[config.mk]
export PLATFORM = ihp-sg13g2
export DESIGN_NAME = max_pool_stream
export DESIGN_NICKNAME = d
export VERILOG_FILES = /design/src/rtl/max_pool_stream.sv
export SDC_FILE = /design/constraint.sdc
export NUM_CORES = 1
export LEC_CHECK = 0
export ABC_AREA = 0
export BUFFER_PORTS_ARGS = -buffer_cell sg13g2_buf_2
export CORE_ASPECT_RATIO = 1.2
export CORE_UTILIZATION = 23
export CTS_CLUSTER_SIZE = 7
export DETAILED_ROUTE_END_ITERATION = 16
export SKIP_CTS_REPAIR_TIMING = 1
export SLEW_MARGIN = 5
export SYNTH_ARGS = -nofsm -noshare
export SYNTH_HDL_FRONTEND = slang
export SYNTH_SLANG_ARGS = --single-unit
[constraint.sdc]
create_clock -name clk -period 2.86 [get_ports clk]
set_input_delay 0.858 -clock clk [delete_from_list [all_inputs] [get_ports clk]]
set_output_delay 0.858 -clock clk [all_outputs]
set_load 0.01 [all_outputs]
[src/rtl/max_pool_stream.sv]
`timescale 1ns/1ps
`default_nettype none
// ============================================================================
// Module   : max_pool_stream
// Brief    : 2x2 / stride-2 streaming max-pool with optional ReLU, raster in
//            and raster out, using a half-row line buffer of horizontal maxima.
// Revision : 1.0  initial release
// ============================================================================
module max_pool_stream #(
    parameter int DATA_WIDTH = 16,
    parameter int IN_SIZE    = 24,
    parameter int RELU_EN    = 1
) (
    input  logic                  clk,
    input  logic                  reset,
    input  logic                  in_valid,
    input  logic [DATA_WIDTH-1:0] in_data,
    output logic                  out_valid,
    output logic [DATA_WIDTH-1:0] out_data,
    output logic                  frame_done
);

    localparam int              c_CW   = (IN_SIZE > 2) ? $clog2(IN_SIZE) : 1;
    localparam int              c_HALF = IN_SIZE / 2;
    localparam int              c_AW   = (c_HALF > 1) ? $clog2(c_HALF) : 1;
    localparam logic [c_CW-1:0] c_LAST = c_CW'(IN_SIZE - 1);

    logic [c_CW-1:0]       r_col_q,        w_col_d;
    logic [c_CW-1:0]       r_row_q,        w_row_d;
    logic [DATA_WIDTH-1:0] r_pair_q,       w_pair_d;
    logic                  r_out_valid_q,  w_out_valid_d;
    logic [DATA_WIDTH-1:0] r_out_data_q,   w_out_data_d;
    logic                  r_frame_done_q, w_frame_done_d;

    logic [DATA_WIDTH-1:0] r_linebuf_q [c_HALF];

    logic [c_AW-1:0]       w_lb_addr;
    logic                  w_lb_we;
    logic [DATA_WIDTH-1:0] w_lb_rd;
    logic [DATA_WIDTH-1:0] w_hmax;
    logic [DATA_WIDTH-1:0] w_res;

    always_comb begin
        w_col_d        = r_col_q;
        w_row_d        = r_row_q;
        w_pair_d       = r_pair_q;
        w_out_valid_d  = 1'b0;
        w_out_data_d   = r_out_data_q;
        w_frame_done_d = 1'b0;
        w_lb_we        = 1'b0;
        w_lb_addr      = c_AW'(r_col_q >> 1);
        w_lb_rd        = r_linebuf_q[w_lb_addr];

        w_hmax = ($signed(r_pair_q) > $signed(in_data)) ? r_pair_q : in_data;
        w_res  = ($signed(w_lb_rd) > $signed(w_hmax)) ? w_lb_rd : w_hmax;
        if ((RELU_EN != 0) && w_res[DATA_WIDTH-1]) begin
            w_res = '0;
        end

        if (in_valid) begin
            if (r_col_q == c_LAST) begin
                w_col_d = '0;
                w_row_d = (r_row_q == c_LAST) ? '0 : r_row_q + 1'b1;
            end else begin
                w_col_d = r_col_q + 1'b1;
            end

            // Even rows park the horizontal max; odd rows close the window.
            if (!r_col_q[0]) begin
                w_pair_d = in_data;
            end else if (!r_row_q[0]) begin
                w_lb_we = 1'b1;
            end else begin
                w_out_valid_d  = 1'b1;
                w_out_data_d   = w_res;
                w_frame_done_d = (r_row_q == c_LAST) && (r_col_q == c_LAST);
            end
        end
    end

    always_ff @(posedge clk) begin
        if (reset) begin
            r_col_q        <= '0;
            r_row_q        <= '0;
            r_pair_q       <= '0;
            r_out_valid_q  <= 1'b0;
            r_out_data_q   <= '0;
            r_frame_done_q <= 1'b0;
        end else begin
            r_col_q        <= w_col_d;
            r_row_q        <= w_row_d;
            r_pair_q       <= w_pair_d;
            r_out_valid_q  <= w_out_valid_d;
            r_out_data_q   <= w_out_data_d;
            r_frame_done_q <= w_frame_done_d;
        end
    end

    // Contents need no reset: every entry is written on an even row before
    // the odd row reads it.
    always_ff @(posedge clk) begin
        if (w_lb_we) begin
            r_linebuf_q[w_lb_addr] <= w_hmax;
        end
    end

    assign out_valid  = r_out_valid_q;
    assign out_data   = r_out_data_q;
    assign frame_done = r_frame_done_q;

endmodule
`default_nettype wire

; ---- Word-level counts from Yosys, hierarchy flattened
; Memories as Yosys holds them, arrays and structs flattened. A register that Yosys moved wholly into a read port is not among the register bits.
; Index checks and enable logic that the tools add are counted.
[classes]
eq_ne = 2
mux = 13
reduce_logical = 6
bitwise_logic = 3
add_sub_neg = 2
magnitude_cmp = 2
[op_table]
columns = op, count
row1 = $gt 16x16->1, 2
row2 = $mux 16, 2
row3 = $mux 15, 1
row4 = $add 5x1->5 const B, 2
row5 = $eq 5x5->1 const B, 2
row6 = $mux 5, 2
row7 = $mux 4, 2
row8 = $mux 1, 6
row9 = $reduce_and 2->1, 2
row10 = $reduce_or 4->1, 1
row11 = $not 1->1, 3
row12 = $reduce_and 3->1, 1
row13 = $reduce_or 3->1, 1
row14 = $logic_and 1x1->1, 1
[word_totals]
n_memories = 1
wordCells = 35
mem_bits_rw = 192
input_bits = 19
ff_bits = 44
output_inout_bits = 18
[memory_table]
columns = name, depth, word_bits, rd, rd_ports_with_merged_regs, write_ports, line
row1 = r_linebuf_q, 12, 16, 1, 1, 1, 35  ; logic [DATA_WIDTH-1:0] r_linebuf_q [c_HALF];

; ---- Logic depth before layout (Yosys ltp)
; Gate-level depths: netlist of the first run.
[depth]
word_depth = 5
ltp_mapped = 19
ltp_nobuf = 13

; ---- Worst setup path after synthesis of the first run
; OpenSTA, ideal clock, no wires.
[synth_path]
kind = input to register
startpoint = input in_data[7]
endpoint = register r_out_data_q[5], in the netlist out_data[5]
setup_time_ns = 0.127
slack_ns = -0.083
required_ns = 2.733
path_stages = 18
n_path_buf = 5
t_arrival_ns = 2.816
path_cell_list = buf_4 > xor2_1 > nor4_1 > nand3_1 > a221oi_1 > or4_1 > buf_8 > buf_16 > nand3_1 > a21o_1 > a221oi_1 > and3_2 > a221oi_1 > a221oi_1 > buf_4 > buf_16 > a22oi_1 > o21ai_1
[synth_via]
elab_chain_cells = 5
[synth_rtl]
columns = item, line
row1 = start: declaration, 17  ; input logic [DATA_WIDTH-1:0] in_data,
row2 = $gt 16x16->1, 54  ; w_hmax = ($signed(r_pair_q) > $signed(in_data)) ? r_pair_q : in_data;
row3 = $mux 16 (*), 54
row4 = $gt 16x16->1, 55  ; w_res = ($signed(w_lb_rd) > $signed(w_hmax)) ? w_lb_rd : w_hmax;
row5 = $mux 16 (*), 55
row6 = $mux 15 (*), 56  ; if ((RELU_EN != 0) && w_res[DATA_WIDTH-1]) begin
row7 = end signal: assignment, 94  ; r_out_data_q <= w_out_data_d;
row8 = end: declaration, 32  ; logic [DATA_WIDTH-1:0] r_out_data_q, w_out_data_d;
; Every way passes the cells marked *; elsewhere a longest branch is shown, timed or not.
; A chain may end at the register's enable or synchronous reset.

; ---- Worst setup path in the final report of the first run
[layout_path]
startpoint = input in_data[7]
endpoint = register r_out_data_q[4], in the netlist out_data[4]
; Same word-level chain as after synthesis.

==> results of run 1 <==
-- cell type report --
type	count	area [µm²]	area share (%)
Clock inverter	1	5.443	0.01955
Clock buffer	50	2268	8.144
Timing Repair Buffer	276	2473	8.881
Tie cell	240	1742	6.255
Inverter	36	196.0	0.7037
Sequential cell	239	11710	42.04
Multi-Input combinational cell	877	9455	33.95
-- per-layer routing --
layer   vias to the layer above  track usage [%]
Metal1                     5322                -
Metal2                     4804            12.72
Metal3                      299            7.129
Metal4                        0           0.1871
Metal5                        -                0
-- tightest hold or removal path: stages (launching register included) --
cell and delay [ns]:
dfrbpq_1 0.18, nand2_1 0.04, o21ai_1 0.04
-- cell families after synthesis --
logic type | count (synthesis) | synth area share, %
AO/OA/AOI/OAI | 329 | 13.89
XOR/XNOR | 19 | 1.214
AND/OR/NAND/NOR | 451 | 16.58
buffers and inverters | 175 | 7.082
multiplexers | 78 | 9.652
other | 2 | 0.06387
flip-flops | 239 | 51.52
-- power by group --
part	internal (mW)	total [mW]	switching, mW
registers	4.74	4.81	0.0690
logic	0.394	0.895	0.501
clock network	2.54	3.66	1.11
-- path summary, 6_finish.rpt --
path                  startpoint             endpoint  slack (ns)  cells past startpoint
min reg2reg  r_linebuf_q[11][15]  r_linebuf_q[11][15]        0.29                      2
max reg2reg                 flop          out_data[4]        0.10                     15
max                   in_data[7]          out_data[4]       -0.23                     17
min          r_linebuf_q[11][15]  r_linebuf_q[11][15]        0.29                      2
-- flip-flops by register name, indices dropped and copies added (netlist names), named ones only --
register and cells:
r_row_q 5, out_valid 1, r_pair_q 16, r_col_q 5, frame_done 1, out_data 15, r_linebuf_q 192
-- cell usage in the layout, fill, tap and decap left out, drive strengths merged --
cell type / Yosys / layout
buf: 139 / 326
dfrbpq: 239 / 239
tiehi: 1 / 239
nor2: 225 / 225
a21oi: 220 / 220
o21ai: 62 / 62
nand2: 62 / 62
mux2: 39 / 39
mux4: 39 / 39
inv: 36 / 37
nand3: 34 / 34
a22oi: 24 / 24
nand2b: 23 / 23
nor2b: 19 / 19
nor3: 18 / 18
and2: 17 / 17
a221oi: 16 / 16
xor2: 12 / 12
nand4: 12 / 12
nor4: 12 / 12
a21o: 7 / 7
or4: 7 / 7
xnor2: 7 / 7
and3: 7 / 7
and4: 6 / 6
or3: 5 / 5
or2: 4 / 4
tielo: 1 / 1
-- metrics by stage --
stage	hold slack (ns)	power [mW]	utilization, %	setup TNS [ns]
floorplan	0.2627	5.465	-	-0.7107
global placement	0.2783	5.686	25.94	-8.156
detailed placement	0.2823	5.705	25.94	-14.59
CTS	0.2906	9.357	28.27	-4.867
global route	0.3110	9.616	28.57	-4.434
finish	0.2894	9.360	28.57	-3.053
==> impl_metrics.toml, run 1 <==
[run_status]
violations = "negative setup slack"
status = "finished with violations"

[timing]
final-setup-viol-count = 15
worst_pin_slew_ns = 0.6090
slew-limit-headroom_pct = 75.71
rsz0062_at_grt = "true"
timing.final.crit_period_ns = 3.092
clock_skew_ns = 0.005698
drv_fanout = 0
fmax_ghz = 0.3235
hold_viol = 0
slew_violations = 0
final.setup.worst_slack_ns = -0.2316
period_share_pct = 108.1

[route]
drc = 0
first_pass_iters = 4
wl_per_cell_um = 26.78
wl_metal3_um = 18640
wl_metal4_um = 2042
topRoutingLayerUsed = "Metal4"
ant_nets = 0
wl_metal2_um = 25350
dr_total_vias = 10425
drtIter0Drc = 547
via_per_inst = 6.065
wirelength_um = 46030

[cts]
clk_latency_ns = 0.26
clk_path_buf_depth = 3
cts_tree = "built"
clk_pin_slew_worst_paths_ns = 0.02
htree_levels = 3
cts_buffers = 44
cts-root-buf = "buf_16"
cts.sinks = 239

[synthesis]
synth_seq_cells = 239
synth_most_common_cell = "dfrbpq_1"
yosys-top-cells-count = "dfrbpq_1, nor2_1, a21oi_1"
yosys.area.top_type = "dfrbpq_1"
avgSynthCellArea_um2 = 17.58
synth.distinct_cells = 39
synth_top_area_share_pct = 51.52
yosysSeqAreaShare_pct = 51.52
yosysWarnings = 1
synth_area_um2 = 22730
synth-main-ff-cell = "dfrbpq_1"
synthCells = 1293
ys_top_cells_by_area = "dfrbpq_1, a21oi_1, nor2_1"

[floorplanning]
n_tap_cell = 0
die_area_um2 = 122100
die_w_um = 322.0
die_h_um = 379.4
ios = 37
core_um2 = 97490
num_rows = 90
initial_utilization_pct = 23.31

[worst_setup_path]
crit_slowest_cell = "nor4_2"
cp_common_cell = "a221oi_1"
crit_path_end_kind = "flop"
cp_cell_sequence = "buf_16, xor2_1, nor4_2, nand3_1, a221oi_1, or4_1, buf_8, nand3_1, a21o_1, a221oi_1, and3_2, a221oi_1, a221oi_1, buf_2, buf_8, a22oi_1, o21ai_1"
max_stage_delay_ns = 0.22
cp.required_ns = 2.99
critical_path.top_delay_family = "simple AND/OR/NAND/NOR gates"
path_buf_inv = 4
startpoint_type = "input port"
path_class = "in -> reg"
cp.arrival_ns = 3.22
worstPathMaxFanout = 7

[place]
dp.cells = 1656
routabilityCongestion = 0.4420
detailed_place_hpwl_um = 35430
pre_cts_ws_ns = -0.6320
placed_area_um2 = 25290
portBuffers = 35

[power_and_ir_drop]
max-vdd-ir-drop_v = 0.004722
power_density_nw_per_um2 = 336.1
p_leak_nw = 4503

[global_routing]
grt_use_total_pct = 4.876
grt_pass1_wl_um = 70830
grt_overflow = 0
grt_pass1_vias = 10367
antenna_found_initial = 0
grt_max_degree = 9

[final_layout]
nNetsFinal = 1733
fill_cells = 6481
final_cell_area_um2 = 27850
layout-drive-gt1-share_pct = 9.250
antenna_cells = 0
fin_cells = 1719
syn2layout_area_growth_pct = 22.53

[hold_path]
hold_path.class = "reg -> reg"

[job]
drv_cap = 0
Note: power is estimated with default switching activity, not from simulation.
==> run 2, diff against run 1 <==
--- a/config.mk
+++ b/config.mk
@@ -7,7 +7,6 @@
 export LEC_CHECK = 0
 export ABC_AREA = 0
 export BUFFER_PORTS_ARGS = -buffer_cell sg13g2_buf_2
-export CORE_ASPECT_RATIO = 1.2
 export CORE_UTILIZATION = 23
 export CTS_CLUSTER_SIZE = 7
 export DETAILED_ROUTE_END_ITERATION = 16
==> run 2 against run 1 <==
Global-route usage about the same; combinational power about the same; routed wire length rose by 1.2%; sequential power about the same; cell area is 0.25% lower; count of clock-buffer cells in the layout stayed put; final cell count is essentially flat; worst setup slack gained 0.074 ns; total power about the same; core utilization hardly changed; non-clock buffer count increased by 1; die area is essentially flat; the flow still finishes with violations (negative setup slack).
==> impl_metrics.toml, run 2 (synthesis results as in run 1) <==
[final_layout]
regMostFlops = "r_linebuf_q"
antenna_cells = 0
fill_cells = 6442
final_cell_area_um2 = 27780
layout-drive-gt1-share_pct = 9.128
nNetsFinal = 1734
fin_cells = 1720
layout_common_cells = "dfrbpq_1, tiehi, nor2_1"
largest_reg_flops = 192
syn2layout_area_growth_pct = 22.22

[cts]
clk_pin_slew_worst_paths_ns = 0.02
clk_path_buf_depth = 3
cts_buffers = 44
clk_latency_ns = 0.26
cts_tree = "built"
cts-root-buf = "buf_16"
cts.sinks = 239
htree_levels = 3

[worst_setup_path]
startpoint_type = "input port"
r2r_slack_ns = 0.11
worstPathMaxFanout = 8
cp.required_ns = 2.98
crit_path_end_kind = "flop"
path_class = "in -> reg"
path_buf_inv = 6
cp_cell_sequence = "buf_2, buf_2, nor2b_2, o21ai_1, o21ai_1, a21oi_2, buf_1, or4_1, nand2_2, buf_4, mux2_1, a221oi_1, nor4_2, or3_1, a221oi_1, buf_2, buf_8, a22oi_1, o21ai_1"
cp.arrival_ns = 3.14
critical_path.top_delay_family = "compound AO/OA/AOI/OAI gates"
max_stage_delay_ns = 0.29
crit_slowest_cell = "or4_1"
cp-startpoint = "in_data[12]"

[run_status]
violations = "negative setup slack"
status = "finished with violations"

[route]
first_pass_iters = 5
via_per_inst = 6.022
wl_per_cell_um = 27.08
ant_nets = 0
drc = 0
wl_metal3_um = 19660
wl_metal2_um = 25230
drtIter0Drc = 476
wirelength_um = 46590
dr_total_vias = 10357
wl_metal4_um = 1691

[timing]
finalSetupTns_ns = -2.082
hold_viol = 0
fin_hold_ws_ns = 0.2897
clock_skew_ns = 0.008478
drv_fanout = 0
period_share_pct = 105.5
worst_pin_slew_ns = 0.5332
fmax_ghz = 0.3314
slew-limit-headroom_pct = 78.74
slew_violations = 0
final.setup.worst_slack_ns = -0.1573
timing.final.crit_period_ns = 3.017
final-setup-viol-count = 15
rsz0062_at_grt = "true"

[floorplanning]
n_tap_cell = 0
die_area_um2 = 122000
initial_utilization_pct = 23.36
ios = 37
core_um2 = 97300
num_rows = 82
die_h_um = 349.3
die_w_um = 349.3

[global_routing]
grt_pass1_vias = 10462
grt_overflow = 0
grt_max_degree = 9
grt_pass1_wl_um = 72350
antenna_found_initial = 0
grt_use_total_pct = 4.925

[place]
dp.cells = 1662
detailed_place_hpwl_um = 35950
placed_area_um2 = 25310
portBuffers = 35
routabilityCongestion = 0.4559

[job]
drv_cap = 0

[hold_path]
hold_path.class = "reg -> reg"
min_from = "r_linebuf_q[11][15]"

[power_and_ir_drop]
p_leak_nw = 4499
power_density_nw_per_um2 = 336.9
max-vdd-ir-drop_v = 0.003858
p_total_mw = 9.359
[run 2: routing by layer]
| metal | vias up | part of all wire [%] | GRT usage [%] |
|---|---|---|---|
| Metal3 | 246 | 42 | 7.584 |
| Metal5 | - | 0 | 0 |
| Metal1 | 5303 | - | - |
| Metal4 | 0 | 3.6 | 0.1379 |
| Metal2 | 4808 | 54 | 12.44 |
[run 2: worst reg2reg max path: cells and delay by family, from the launching register on]
family	cells	stage delay [ns]
mux	2	0.44
simple gates	5	0.65
buf+inv	5	0.75
flops	1	0.33
compound gates	5	0.45
[run 2: through the flow]
| step | utilization (%) | setup slack [ns] |
|---|---|---|
| 3_5_place_dp | 26.01 | -0.4391 |
| 3_3_place_gp | 26.01 | -0.3817 |
| 6_report | 28.55 | -0.1573 |
| 4_1_cts | 28.35 | -0.1536 |
| 2_1_floorplan | - | -0.07042 |
| 5_1_grt | 28.55 | -0.2667 |
[run 2: worst paths after layout]
kind | end | cells past startpoint
min | r_linebuf_q[11][15] | 2
max | out_data[11] | 19
max reg2reg | out_data[11] | 17
min reg2reg | r_linebuf_q[11][15] | 2
[run 2: power by group]
part / switching (mW) / internal [mW]
combinational: 0.498 / 0.395
sequential: 0.0703 / 4.74
clock: 1.11 / 2.54
total: 1.68 / 7.67
[run 2: cell type report]
class / count / area (µm²) / area share (%)
clock buffer: 50 / 2268 / 8.165
clock inverter: 1 / 5.443 / 0.01960
inverter: 36 / 196.0 / 0.7055
multi-input combinational: 877 / 9462 / 34.06
sequential: 239 / 11710 / 42.15
tie: 240 / 1742 / 6.271
timing repair buffer: 277 / 2395 / 8.622
